`config.mk`:
```
export PLATFORM = asap7
export DESIGN_NAME = alu_seq
export DESIGN_NICKNAME = d
export VERILOG_FILES = /design/src/rtl/alu_seq.sv
export SDC_FILE = /design/constraint.sdc
export NUM_CORES = 1
export LEC_CHECK = 0
export ABC_AREA = 1
export BUFFER_PORTS_ARGS = -buffer_cell BUFx2_ASAP7_75t_R
export CAP_MARGIN = 20
export CORE_MARGIN = 3
export CORE_UTILIZATION = 35
export CORNER = TC
export DETAILED_ROUTE_END_ITERATION = 12
export HOLD_SLACK_MARGIN = 5.0
export PLACE_DENSITY = 0.6
export SLEW_MARGIN = 20
export SYNTH_ARGS = -nofsm -noshare
export SYNTH_HDL_FRONTEND = slang
export SYNTH_SLANG_ARGS = --single-unit
export TNS_END_PERCENT = 10
```
`constraint.sdc`:
```
# times in ps, capacitances in fF
create_clock -name clk -period 1040 [get_ports clk]
set_input_delay 156 -clock clk [delete_from_list [all_inputs] [get_ports clk]]
set_output_delay 156 -clock clk [all_outputs]
set_load 1 [all_outputs]
```
`src/rtl/alu_seq.sv`:
```
// Sequential ALU: valid/ready handshake, iterative shift-add multiply and restoring divide.
// Define ALU_DIV_EN to build the divider; otherwise div/mod finish in one cycle with err set.
module alu_seq #(
    parameter  int WIDTH = 8,
    localparam int CNT_W = $clog2(WIDTH + 1)
) (
    input  logic             clk,
    input  logic             reset,
    input  logic             in_valid,
    output logic             in_ready,
    input  logic [2:0]       sel,
    input  logic [WIDTH-1:0] in1,
    input  logic [WIDTH-1:0] in2,
    output logic             out_valid,
    input  logic             out_ready,
    output logic [WIDTH-1:0] result,
    output logic             carry,
    output logic             zero,
    output logic             err
);

    localparam logic [2:0] OP_ADD = 3'b000;
    localparam logic [2:0] OP_SUB = 3'b001;
    localparam logic [2:0] OP_MUL = 3'b010;
    localparam logic [2:0] OP_MOD = 3'b011;
    localparam logic [2:0] OP_DIV = 3'b100;
    localparam logic [2:0] OP_AND = 3'b101;
    localparam logic [2:0] OP_OR  = 3'b110;
    localparam logic [2:0] OP_XOR = 3'b111;

    typedef enum logic [1:0] {IDLE, CALC, DONE} state_t;

    state_t             r_state, w_state_nxt;
    logic [CNT_W-1:0]   r_cnt, w_cnt_nxt;
    logic [2:0]         r_sel, w_sel_nxt;
    logic [WIDTH-1:0]   r_opb, w_opb_nxt;
    logic [2*WIDTH-1:0] r_acc, w_acc_nxt;
    logic [WIDTH-1:0]   r_result, w_result_nxt;
    logic               r_carry, w_carry_nxt;
    logic               r_zero, w_zero_nxt;
    logic               r_err, w_err_nxt;
    logic               w_load;

    logic [WIDTH:0]     w_add;
    logic [WIDTH:0]     w_sub;
    logic [WIDTH:0]     w_mul_sum;
    logic [2*WIDTH-1:0] w_mul_step;

    assign w_add = {1'b0, in1} + {1'b0, in2};
    assign w_sub = {1'b0, in1} - {1'b0, in2};

    // r_acc holds {partial product high half, remaining multiplier bits}
    assign w_mul_sum  = {1'b0, r_acc[2*WIDTH-1:WIDTH]} + (r_acc[0] ? {1'b0, r_opb} : '0);
    assign w_mul_step = {w_mul_sum, r_acc[WIDTH-1:1]};

`ifdef ALU_DIV_EN
    logic [WIDTH:0]     w_div_shift;
    logic [WIDTH:0]     w_div_trial;
    logic [2*WIDTH-1:0] w_div_step;

    // r_acc holds {partial remainder, dividend bits shifting into quotient}
    assign w_div_shift = {r_acc[2*WIDTH-1:WIDTH], r_acc[WIDTH-1]};
    assign w_div_trial = w_div_shift - {1'b0, r_opb};
    assign w_div_step  = w_div_trial[WIDTH]
                       ? {w_div_shift[WIDTH-1:0], r_acc[WIDTH-2:0], 1'b0}
                       : {w_div_trial[WIDTH-1:0], r_acc[WIDTH-2:0], 1'b1};
`endif

    assign in_ready  = (r_state == IDLE);
    assign out_valid = (r_state == DONE);
    assign result    = r_result;
    assign carry     = r_carry;
    assign zero      = r_zero;
    assign err       = r_err;

    always_comb begin
        w_state_nxt  = r_state;
        w_cnt_nxt    = r_cnt;
        w_sel_nxt    = r_sel;
        w_opb_nxt    = r_opb;
        w_acc_nxt    = r_acc;
        w_result_nxt = r_result;
        w_carry_nxt  = r_carry;
        w_zero_nxt   = r_zero;
        w_err_nxt    = r_err;
        w_load       = 1'b0;

        unique case (r_state)
            IDLE: begin
                if (in_valid) begin
                    w_sel_nxt   = sel;
                    w_opb_nxt   = in2;
                    w_cnt_nxt   = CNT_W'(WIDTH);
                    w_carry_nxt = 1'b0;
                    w_err_nxt   = 1'b0;
                    w_state_nxt = DONE;
                    w_load      = 1'b1;
                    unique case (sel)
                        OP_ADD: begin
                            w_result_nxt = w_add[WIDTH-1:0];
                            w_carry_nxt  = w_add[WIDTH];
                        end
                        OP_SUB: begin
                            w_result_nxt = w_sub[WIDTH-1:0];
                            w_carry_nxt  = w_sub[WIDTH];
                        end
                        OP_MUL: begin
                            w_acc_nxt   = {{WIDTH{1'b0}}, in1};
                            w_state_nxt = CALC;
                            w_load      = 1'b0;
                        end
                        OP_MOD, OP_DIV: begin
`ifdef ALU_DIV_EN
                            if (in2 == '0) begin
                                w_err_nxt    = 1'b1;
                                w_result_nxt = (sel == OP_DIV) ? '1 : in1;
                            end else begin
                                w_acc_nxt   = {{WIDTH{1'b0}}, in1};
                                w_state_nxt = CALC;
                                w_load      = 1'b0;
                            end
`else
                            w_err_nxt    = 1'b1;
                            w_result_nxt = '0;
`endif
                        end
                        OP_AND:  w_result_nxt = in1 & in2;
                        OP_OR:   w_result_nxt = in1 | in2;
                        OP_XOR:  w_result_nxt = in1 ^ in2;
                        default: w_result_nxt = '0;
                    endcase
                end
            end
            CALC: begin
                w_cnt_nxt = r_cnt - 1'b1;
`ifdef ALU_DIV_EN
                w_acc_nxt = (r_sel == OP_MUL) ? w_mul_step : w_div_step;
`else
                w_acc_nxt = w_mul_step;
`endif
                // Last iteration: the result is taken from this cycle's step value
                if (r_cnt == CNT_W'(1)) begin
                    w_state_nxt  = DONE;
                    w_load       = 1'b1;
                    w_result_nxt = w_mul_step[WIDTH-1:0];
                    w_carry_nxt  = |w_mul_step[2*WIDTH-1:WIDTH];
`ifdef ALU_DIV_EN
                    if (r_sel == OP_DIV) begin
                        w_result_nxt = w_div_step[WIDTH-1:0];
                        w_carry_nxt  = 1'b0;
                    end else if (r_sel == OP_MOD) begin
                        w_result_nxt = w_div_step[2*WIDTH-1:WIDTH];
                        w_carry_nxt  = 1'b0;
                    end
`endif
                end
            end
            DONE: begin
                if (out_ready) begin
                    w_state_nxt = IDLE;
                end
            end
            default: w_state_nxt = IDLE;
        endcase

        if (w_load) begin
            w_zero_nxt = (w_result_nxt == '0);
        end
    end

    always_ff @(posedge clk or negedge reset) begin
        if (!reset) begin
            r_state  <= IDLE;
            r_cnt    <= '0;
            r_sel    <= '0;
            r_opb    <= '0;
            r_acc    <= '0;
            r_result <= '0;
            r_carry  <= 1'b0;
            r_zero   <= 1'b0;
            r_err    <= 1'b0;
        end else begin
            r_state  <= w_state_nxt;
            r_cnt    <= w_cnt_nxt;
            r_sel    <= w_sel_nxt;
            r_opb    <= w_opb_nxt;
            r_acc    <= w_acc_nxt;
            r_result <= w_result_nxt;
            r_carry  <= w_carry_nxt;
            r_zero   <= w_zero_nxt;
            r_err    <= w_err_nxt;
        end
    end

endmodule

```
==> results.ini, run 1 <==
[placed_design]
globalplace.congestion = 0.5808
place_area_um2 = 60.43
io_buffers = 35
post_dp_hpwl_um = 1047
numPlacedInstances = 613

[grt]
pin_count_of_the_biggest_net_entering_global_routing = 42
grt_pass1_vias = 3830
grt_residual_overflow = 0
track_usage_pct = 4.435
grt_pass1_wl_um = 1971

[floorplan]
floorplan.die.width_um = 18.51
core_um2 = 151.6
initial_utilization_pct = 36.14
dieHeight_um = 18.51
die_area_um2 = 342.6
rows = 45
io_pins = 36

[detailed_routing]
ant_nets = 0
detailedRoute.firstPassIterationCount = 2
routed_wl_um = 1243
viasPerCell = 6.514
detail_route.iter0.violations = 86
drc = 0
detail_routed_net_length_per_standard_cell_um = 2.002
route.vias.total = 4045
m3RoutedLength_um = 613
routedLengthm2_um = 447
m4_length_um = 118

[worst_setup_path]
cp_cell_sequence = NAND2x1, INVx2, OAI21x1, NAND2x1, AOI21x1, OAI21x1, NOR2x1, NAND2x1, NOR2x1, NAND3x1, OAI21x1
criticalPathCategory = flip-flop to flip-flop
regToRegStartpoint = r_state[1]$_DFFE_PN0P_
critPathLaunchType = flip-flop
timing.critical_path.depth = 11
timing.critical_path.to_type = flip-flop
worst_path_buf_inv = 1
timing.critical_path.required_ps = 1080
worst_ep_arrival_time_ps = 521
setup.worst_path.start = r_state[1]$_DFFE_PN0P_
worstReg2RegEnd = zero$_DFFE_PN0P_
critical_path.top_delay_family = simple AND/OR/NAND/NOR gates
reg2reg_slack_ps = 559
critical-path-slowest-cell = NAND2x1_ASAP7_75t_R
worst_r2r_path_depth = 11
crit_path_end = zero$_DFFE_PN0P_
slowest_delay_ps = 125
crit_path_max_fanout = 20

[outcome]
run_status = finished, final reports clean

[synth]
synth.lib_cells_used.distinct = 35
synth.area.top_cells = DFFASRHQNx1_ASAP7_75t_R 28%, NOR2x1_ASAP7_75t_R 9.4%, NAND2x1_ASAP7_75t_R 8.0%, OAI21x1_ASAP7_75t_R 7.7%, AO21x1_ASAP7_75t_R 6.7%
netlist.area_leader.share_pct = 28.37
syn_avg_cell_area_um2 = 0.1181
synth_most_common_cell = INVx1_ASAP7_75t_R
synthesis.area_um2 = 54.78
synth-seq-area-share_pct = 28.37
yosysTopAreaCell = DFFASRHQNx1_ASAP7_75t_R
synthTopCellsByCount = 78 x INVx1_ASAP7_75t_R, 59 x NOR2x1_ASAP7_75t_R, 50 x NAND2x1_ASAP7_75t_R, 42 x AO21x1_ASAP7_75t_R, 41 x DFFASRHQNx1_ASAP7_75t_R
synth-async-reset-ratio_pct = 100.0
yosys_most_used_dff = DFFASRHQNx1_ASAP7_75t_R
synth_seq_cells = 41
yosys_warnings = 1
synthesis.instances = 464

[timing]
timing.final.setup_violations = 0
timing.clock.skew_ps = 3.830
period_minus_slack_ps = 481.0
fin_crit_sh_pct = 46.25
tightestPinTransition_ps = 208.0
finalSetupTns_ps = 0
grt_setup_unrepaired = no
slew_headroom_pct = 35.01
slew_violations = 0
finalHoldViolCount = 0
max_freq_mhz = 2079

[finish]
num_antenna_cells = 0
syn2layout_area_growth_pct = 11.90
drive_gt1_share_pct = 19.77
number_of_cells_in_the_finished_layout_apart_from_fillers = 621
post-route-cell-area_um2 = 61.29
final_net_count = 559

[clocking]
cts.sink_count = 41
worst_skew_pair.late_latency_ps = 58
cts_hold_buffers = 0
cts-buffers-inserted = 5
path_clk_slew_ps = 26
tritoncts = built
ctsHtreeMaxLevel = 2
cts-root-buf = BUFx4_ASAP7_75t_R
post-cts-setup-buffer-count = 0
cts-root-to-sink-buffers = 2
cts_resized = 0

[power_and_ir_drop]
power_per_cell_area_nw_per_um2 = 4234
worst_ir_drop_vdd_mv = 1.111
p_leak_nw = 39.51

[min_path]
hp-class = flip-flop to flip-flop

[flow_run]
max-cap-violations = 0

## placed cells by master (no fill, tap or decap), types with 3 or more instances in the layout
cell type,count
INVx1_ASAP7_75t_R,78
NOR2x1_ASAP7_75t_R,59
NAND2x1_ASAP7_75t_R,50
AO21x1_ASAP7_75t_R,42
DFFASRHQNx1_ASAP7_75t_R,41
TIEHIx1_ASAP7_75t_R,41
OAI21x1_ASAP7_75t_R,36
BUFx2_ASAP7_75t_R,35
AOI21x1_ASAP7_75t_R,27
AND2x2_ASAP7_75t_R,13
AND3x1_ASAP7_75t_R,10
AO32x1_ASAP7_75t_R,10
XOR2x2_ASAP7_75t_R,8
OA21x2_ASAP7_75t_R,7
OR3x1_ASAP7_75t_R,7
NAND3x1_ASAP7_75t_R,7
NAND2x2_ASAP7_75t_R,6
XNOR2x2_ASAP7_75t_R,6
FAx1_ASAP7_75t_R,6
INVx3_ASAP7_75t_R,5
BUFx4_ASAP7_75t_R,5
INVx2_ASAP7_75t_R,4
NOR2x2_ASAP7_75t_R,4
OAI22x1_ASAP7_75t_R,4
OR2x2_ASAP7_75t_R,4
MAJx2_ASAP7_75t_R,3
## sequential cells by signal (all words and copies together) (netlist names)
register and cells:
r_state 2, r_cnt 4, err 1, r_acc 16, carry 1, zero 1
result 8, r_opb 8
## worst min path at each step
| stage | depth (start not counted) | start | slack (ps) | end |
|---|---|---|---|---|
| 2_1_floorplan | 1 | carry$_DFFE_PN0P_ | 56 | carry$_DFFE_PN0P_ |
| 3_3_place_gp | 1 | carry$_DFFE_PN0P_ | 63 | carry$_DFFE_PN0P_ |
| 3_5_place_dp | 1 | carry$_DFFE_PN0P_ | 62 | carry$_DFFE_PN0P_ |
| 4_1_cts | 1 | carry$_DFFE_PN0P_ | 61 | carry$_DFFE_PN0P_ |
| 5_1_grt | 1 | carry$_DFFE_PN0P_ | 65 | carry$_DFFE_PN0P_ |
| 6_report | 1 | carry$_DFFE_PN0P_ | 62 | carry$_DFFE_PN0P_ |
## per-layer routing
layer,vias to the layer above,share of wire (%),GRT usage (%)
M7,-,0,0
M6,0,0,0
M5,0,5.1,1.755
M4,32,9.5,1.021
M3,201,49,8.842
M2,2255,36,9.846
M1,1557,-,-
## layout make-up
cell class	count	area, µm²
repair buffers	35	2.552
tie cells	41	1.793
fillers	808	90.26
clock buffers	6	0.7144
well taps	90	2.624
clock inverters	2	0.1458
flip-flops and latches	41	15.54
inverters	87	4.039
multi-input cells	319	33.88
## cells by family after synthesis
kind of cell    after synthesis  share of synthesized area (%)
xor+xnor                     14                          4.099
other cells                   1                        0.07985
buf+inv                     103                          9.689
flops                        41                          28.37
fa+ha+maj                     9                          2.954
simple gates                166                          29.04
compound gates              130                          25.77
## through the flow
step                      util (%)  hold slack [ps]  setup WS [ps]  total power, mW
final                        40.44            62.29          559.0           0.2595
after floorplan                  -            56.41          610.5           0.2066
after CTS                    40.44            61.34          560.0           0.2609
after global placement       39.87            62.65          567.8           0.2295
after global routing         40.44            65.19          540.3           0.2707
after detailed placement     39.87            61.72          561.1           0.2311
## power breakdown
part	switching [mW]	total (mW)	internal [mW]
Combinational	0.0786	0.138	0.0590
Sequential	0.0205	0.0918	0.0713
Clock	0.0166	0.0301	0.0135
## worst reg2reg max path, delay by kind of cell (launching register included)
kind / cells / stage delay (ps)
and+or+nand+nor: 6 / 208
AOI/OAI and AO/OA: 4 / 85
DFF: 1 / 112
buffers and inverters: 1 / 59
Note: power is estimated with default switching activity, not from simulation.
==> run 2: changes to the inputs <==
Clock period 1040 ps to 475 ps, I/O delays scaled along.
==> run 2 against run 1 <==
Clock skew rose by 0.10 ps. Highest routed layer unchanged. Worst setup slack got worse by 530 ps. Largest power group unchanged. Largest cell class unchanged. Register-to-register slack got worse by 530 ps. Maximum frequency rose by 8.7%. Cell area rose by 0.38%.
==> results.ini, run 2 (synthesis gave the netlist of run 1 again) <==
[worst_setup_path]
regToRegStartpoint = r_acc[0]$_DFFE_PN0P_
criticalPathCategory = flip-flop to flip-flop
timing.critical_path.required_ps = 526  ; -554 ps
crit_path_max_fanout = 7  ; -65%
worst_ep_arrival_time_ps = 493  ; -28 ps
setup.worst_path.start = r_acc[0]$_DFFE_PN0P_
critPathLaunchType = flip-flop
reg2reg_slack_ps = 32  ; -527 ps
timing.critical_path.to_type = flip-flop

[timing]
slew_violations = 0  ; unchanged
grt_setup_unrepaired = no
setup_slack_ps = 32.42  ; -526.6 ps
finalSetupTns_ps = 0  ; unchanged
timing.final.setup_violations = 0  ; unchanged
timing.clock.skew_ps = 3.930  ; +0.1001 ps
finalHoldViolCount = 0  ; unchanged
max_freq_mhz = 2259  ; +8.7%
fin_crit_sh_pct = 93.17  ; +47 points
period_minus_slack_ps = 442.6  ; -38.42 ps
slew_headroom_pct = 41.52  ; +6.5 points
tightestPinTransition_ps = 187.1  ; -20.83 ps

[placed_design]
globalplace.congestion = 0.5621  ; -3.2%
pre_cts_worst_setup_slack_ps = 38.74  ; -522.4 ps
io_buffers = 35  ; unchanged
post_dp_hpwl_um = 1034  ; -1.3%

[finish]
registers.top_by_ff_count = r_acc
drive_gt1_share_pct = 20.22  ; +0.45 points
num_antenna_cells = 0  ; unchanged
mostFrequentLayoutCells = 78 x INVx1_ASAP7_75t_R, 59 x NOR2x1_ASAP7_75t_R, 50 x NAND2x1_ASAP7_75t_R, 42 x AO21x1_ASAP7_75t_R
finalCoreUtilization_pct = 40.60  ; +0.15 points
syn2layout_area_growth_pct = 12.32
final_net_count = 562  ; +0.54%
most_common_cell_after_layout_fill_and_taps_aside = INVx1_ASAP7_75t_R
largest_register_ffs = 16  ; unchanged

[clocking]
worst_skew_pair.late_latency_ps = 57  ; about the same
ctsHtreeMaxLevel = 2  ; unchanged
tritoncts = built
cts.sink_count = 41  ; unchanged
cts-buffers-inserted = 5  ; unchanged
cts-root-to-sink-buffers = 2  ; unchanged
cts_hold_buffers = 0  ; unchanged
cts-root-buf = BUFx4_ASAP7_75t_R
cts_resized = 0  ; unchanged
path_clk_slew_ps = 25  ; about the same
post-cts-setup-buffer-count = 0  ; unchanged

[grt]
grt_pass1_wl_um = 1900  ; -3.6%
grt_residual_overflow = 0  ; unchanged
track_usage_pct = 4.291  ; -0.14 points
grt_pass1_vias = 3754  ; -2.0%
grt.m4_usage_pct = 1.010  ; -0.011 points
global_route_layer_with_the_greatest_usage = M2
pin_count_of_the_biggest_net_entering_global_routing = 42  ; unchanged
use_m3_pct = 8.764  ; -0.078 points
grt.m2_usage_pct = 9.336  ; -0.51 points

[min_path]
start_point_of_the_worst_hold_path = out_ready
hp-class = input port to flip-flop

[power_and_ir_drop]
worst_ir_drop_vdd_mv = 1.974  ; +78%
swShare_pct = 44.10  ; -0.47 points
p_comb_share_pct = 53.9  ; +0.9 points
power_frac_seq_pct = 34.9  ; -0.5 points
p_leak_nw = 39.86  ; +0.87%
power.total_mw = 0.5657  ; +120%
power_per_cell_area_nw_per_um2 = 9193  ; +120%
clock_power_share_pct = 11.2  ; -0.4 points
internal-power_mw = 0.3162  ; +120%
net_switching_power_figure_mw = 0.2494  ; +120%

[detailed_routing]
route.vias.total = 4010  ; -0.87%
ant_nets = 0  ; unchanged
viasPerCell = 6.426  ; -1.3%
detailedRoute.firstPassIterationCount = 4  ; +2
detail_routed_net_length_per_standard_cell_um = 1.947  ; -2.7%
routed_wl_um = 1215  ; -2.3%
detail_route.iter0.violations = 107  ; +24%
drc = 0  ; unchanged

[floorplan]
rows = 45  ; unchanged
core_um2 = 151.6  ; unchanged
dieHeight_um = 18.51  ; unchanged
die_area_um2 = 342.6  ; unchanged
io_pins = 36  ; unchanged
floorplan.die.width_um = 18.51  ; unchanged
initial_utilization_pct = 36.14  ; unchanged

[outcome]
run_status = finished, final reports clean

[flow_run]
max-cap-violations = 0  ; unchanged

==> run 2: area by class of cell <==
cell class	instances	area [µm²]
Timing Repair Buffer	38	2.814
Clock buffer	7	0.7582
Sequential cell	41	15.54
Fill cell	831	90.03
Clock inverter	1	0.07290
Multi-Input combinational cell	319	33.88
Inverter	87	4.039
Tie cell	41	1.793
Tap cell	90	2.624
==> run 2: through the flow <==
| stage | cell area, µm² | hold slack, ps | cells |
|---|---|---|---|
| detailed placement | 60.70 | 62.42 | 616 |
| finish | 61.53 | 34.45 | 624 |
| CTS | 61.53 | 33.73 | 624 |
| floorplan | 56.53 | 50.09 | 504 |
| global placement | 60.70 | 61.89 | 616 |
| global route | 61.53 | 32.24 | 624 |
==> run 2: final timing paths <==
| path | depth (start not counted) | end |
|---|---|---|
| max in group asynchronous | 1 | r_cnt[3]$_DFFE_PN0P_ |
| hold / removal | 3 | r_state[1]$_DFFE_PN0P_ |
| hold reg to reg | 1 | r_acc[14]$_DFFE_PN0P_ |
| setup reg to reg | 15 | carry$_DFFE_PN0P_ |
| setup / recovery | 15 | carry$_DFFE_PN0P_ |
| min in group asynchronous | 1 | r_acc[13]$_DFFE_PN0P_ |
==> run 2: power by group through the flow <==
stage / sequential [mW] / clock [mW] / combinational (mW)
2_1_floorplan: 0.190 / 0 / 0.262
3_3_place_gp: 0.200 / 0 / 0.304
3_5_place_dp: 0.200 / 0 / 0.307
4_1_cts: 0.198 / 0.0641 / 0.308
5_1_grt: 0.201 / 0.0671 / 0.323
6_report: 0.197 / 0.0633 / 0.305
==> run 2: critical path: stages, from the launching register on <==
cell	delay, ps
DFFASRHQNx1_ASAP7_75t_R	75
BUFx3_ASAP7_75t_R	34
INVx1_ASAP7_75t_R	22
NAND2x1_ASAP7_75t_R	26
AO21x1_ASAP7_75t_R	25
NAND2x1_ASAP7_75t_R	15
AOI21x1_ASAP7_75t_R	16
NOR2x1_ASAP7_75t_R	15
FAx1_ASAP7_75t_R	31
INVx1_ASAP7_75t_R	20
FAx1_ASAP7_75t_R	39
INVx1_ASAP7_75t_R	15
OR4x1_ASAP7_75t_R	38
OR3x1_ASAP7_75t_R	31
AOI211x1_ASAP7_75t_R	19
AOI22x1_ASAP7_75t_R	14
==> run 2: per-layer routing <==
metal	part of all wire (%)	routed length, µm
M2	39	468
M3	50	603
M4	7.1	86
M5	4.7	57
M6	0	0
M7	0	0
==> run 3: changes to the inputs <==
Clock period 475 ps to 425 ps, I/O delays scaled along.
==> run 3 against run 2 <==
Clock skew increased by 0.21 ps. Cell area increased by 1.7%. Non-clock buffer count increased by 12. Clock power increased by 12%. Hold slack got worse by 4.1 ps. Cell count increased by 1.8%. Worst setup slack got worse by 31 ps. Core utilization increased by 0.70 points. Count of clock-buffer cells in the layout decreased by 1. Routed wire length about the same.
==> results.ini, run 3 (synthesis gave the netlist of run 1 again) <==
[power_and_ir_drop]
net_switching_power_figure_mw = 0.2809  ; +13%
worst_ir_drop_vdd_mv = 2.475  ; +25%
power_frac_seq_pct = 33.5  ; -1.4 points
clock_power_share_pct = 10.9  ; -0.3 points
p_comb_share_pct = 55.5  ; +1.6 points
internal-power_mw = 0.3642  ; +15%
p_leak_nw = 41.93  ; +5.2%
swShare_pct = 43.55  ; -0.55 points
power_per_cell_area_nw_per_um2 = 10310  ; +12%

[finish]
mostFrequentLayoutCells = 78 x INVx1_ASAP7_75t_R, 59 x NOR2x1_ASAP7_75t_R, 50 x NAND2x1_ASAP7_75t_R, 42 x AO21x1_ASAP7_75t_R
largest_register_ffs = 16  ; unchanged
final_net_count = 574  ; +2.1%
number_of_cells_in_the_finished_layout_apart_from_fillers = 635  ; +1.8%
num-fill-cells = 827  ; -0.48%
syn2layout_area_growth_pct = 14.27
most_common_cell_after_layout_fill_and_taps_aside = INVx1_ASAP7_75t_R
multiInputGateArea_um2 = 33.88  ; unchanged
drive_gt1_share_pct = 21.83  ; +1.6 points
register_area_um2 = 15.54  ; unchanged
post-route-cell-area_um2 = 62.59  ; +1.7%
registers.top_by_ff_count = r_acc
num_antenna_cells = 0  ; unchanged

[floorplan]
rows = 45  ; unchanged
die_area_um2 = 342.6  ; unchanged
initial_utilization_pct = 36.14  ; unchanged
core_um2 = 151.6  ; unchanged
floorplan.die.width_um = 18.51  ; unchanged
io_pins = 36  ; unchanged
dieHeight_um = 18.51  ; unchanged

[grt]
grt_residual_overflow = 0  ; unchanged
pin_count_of_the_biggest_net_entering_global_routing = 42  ; unchanged
grt_pass1_wl_um = 1915  ; +0.79%
track_usage_pct = 4.319  ; +0.028 points
grt_pass1_vias = 3769  ; +0.40%

[detailed_routing]
route.vias.total = 3982  ; -0.70%
detailedRoute.firstPassIterationCount = 3  ; -1
routed_wl_um = 1216  ; about the same
ant_nets = 0  ; unchanged
drc = 0  ; unchanged
detail_routed_net_length_per_standard_cell_um = 1.915  ; -1.7%
viasPerCell = 6.271  ; -2.4%
detail_route.iter0.violations = 71  ; -34%

[placed_design]
io_buffers = 35  ; unchanged
globalplace.congestion = 0.5492  ; -2.3%
numPlacedInstances = 621  ; +0.81%
post_dp_hpwl_um = 1022  ; -1.2%
place_area_um2 = 61.13  ; +0.72%

[flow_run]
max-cap-violations = 0  ; unchanged

[worst_setup_path]
worst_ep_arrival_time_ps = 475  ; -18 ps
criticalPathCategory = flip-flop to flip-flop
critPathLaunchType = flip-flop
timing.critical_path.required_ps = 476  ; -50 ps
timing.critical_path.to_type = flip-flop
crit_path_max_fanout = 3  ; -4

[timing]
period_minus_slack_ps = 424.0  ; -18.62 ps
slew_violations = 0  ; unchanged
slew_headroom_pct = 40.52  ; -1.0 points
fin_crit_sh_pct = 99.76  ; +6.6 points
timing.final.setup_violations = 0  ; unchanged
finalHoldViolCount = 0  ; unchanged
timing.clock.skew_ps = 4.141  ; +0.2110 ps
tightestPinTransition_ps = 190.4  ; +3.218 ps
grt_setup_unrepaired = yes
max_freq_mhz = 2359  ; +4.4%

[clocking]
cts-buffers-inserted = 5  ; unchanged
tritoncts = built
ctsHtreeMaxLevel = 2  ; unchanged
cts-root-to-sink-buffers = 2  ; unchanged
cts_hold_buffers = 0  ; unchanged
cts-root-buf = BUFx4_ASAP7_75t_R
worst_skew_pair.late_latency_ps = 57  ; about the same
cts.sink_count = 41  ; unchanged
path_clk_slew_ps = 26  ; about the same

[min_path]
hp-class = input port to flip-flop

[outcome]
run_status = finished, final reports clean

-- run 3: layout make-up --
cell class                      instances  area share, %
Multi-Input combinational cell        319          54.13
Inverter                               87          6.452
Tap cell                               90          4.193
Clock buffer                            6          1.141
Timing Repair Buffer                   50          6.266
Sequential cell                        41          24.83
Clock inverter                          1         0.1165
Tie cell                               41          2.865
-- run 3: worst max-delay path, cell delays in order (launching register included) --
cell	delay, ps
DFFASRHQNx1_ASAP7_75t_R	75
NOR2x1_ASAP7_75t_R	21
AND2x2_ASAP7_75t_R	25
AO21x1_ASAP7_75t_R	20
NAND2x1_ASAP7_75t_R	9
AO21x1_ASAP7_75t_R	23
NAND2x1_ASAP7_75t_R	17
AOI21x1_ASAP7_75t_R	15
NOR2x1_ASAP7_75t_R	15
FAx1_ASAP7_75t_R	23
INVx1_ASAP7_75t_R	21
FAx1_ASAP7_75t_R	43
INVx1_ASAP7_75t_R	15
OR4x1_ASAP7_75t_R	34
OR3x1_ASAP7_75t_R	29
AOI211x1_ASAP7_75t_R	18
AOI22x1_ASAP7_75t_R	11
-- run 3: power by group through the flow --
stage	Combinational (mW)	Sequential, mW	Clock [mW]
detailed placement	0.353	0.219	0
CTS	0.361	0.216	0.0717
finish	0.358	0.216	0.0706
floorplan	0.293	0.213	0
global route	0.379	0.220	0.0757
global placement	0.350	0.219	0
-- run 3: final timing paths --
| path | startpoint | end | slack [ps] | cells past startpoint |
|---|---|---|---|---|
| setup / recovery | r_acc[0]$_DFFE_PN0P_ | carry$_DFFE_PN0P_ | 1 | 16 |
| hold / removal | out_ready | r_state[1]$_DFFE_PN0P_ | 30 | 3 |
| setup reg to reg | r_acc[0]$_DFFE_PN0P_ | carry$_DFFE_PN0P_ | 1 | 16 |
| hold reg to reg | carry$_DFFE_PN0P_ | carry$_DFFE_PN0P_ | 60 | 1 |
| max in group asynchronous | reset | r_cnt[3]$_DFFE_PN0P_ | 345 | 1 |
| min in group asynchronous | reset | r_acc[13]$_DFFE_PN0P_ | 35 | 1 |
-- run 3: through the flow --
stage          util [%]  hold WS (ps)  worst slack [ps]  total power [mW]  TNS (ps)
3_5_place_dp      40.34         60.41            -1.965            0.5724    -1.965
6_report          41.30         30.37             1.041            0.6452         0
4_1_cts           41.24         28.92             1.784            0.6493         0
3_3_place_gp      40.34         59.74             4.675            0.5694         0
2_1_floorplan         -         42.59             4.667            0.5060         0
5_1_grt           41.30         26.93            -17.13            0.6752    -17.13
-- run 3: repair_timing --
item / 4_1_cts / 5_1_grt
endpoints found under the setup margin: 1 / 1
resized for setup: 1 / 0
setup buffers: 6 / 1
pin swaps: 7 / 8
-- run 3: per-layer routing --
layer	track usage [%]	routed length [µm]	share of wire, %
M7	0	0	0
M6	0	0	0
M5	1.499	52	4.3
M2	9.362	453	37
M4	1.078	104	8.6
M3	8.902	606	50
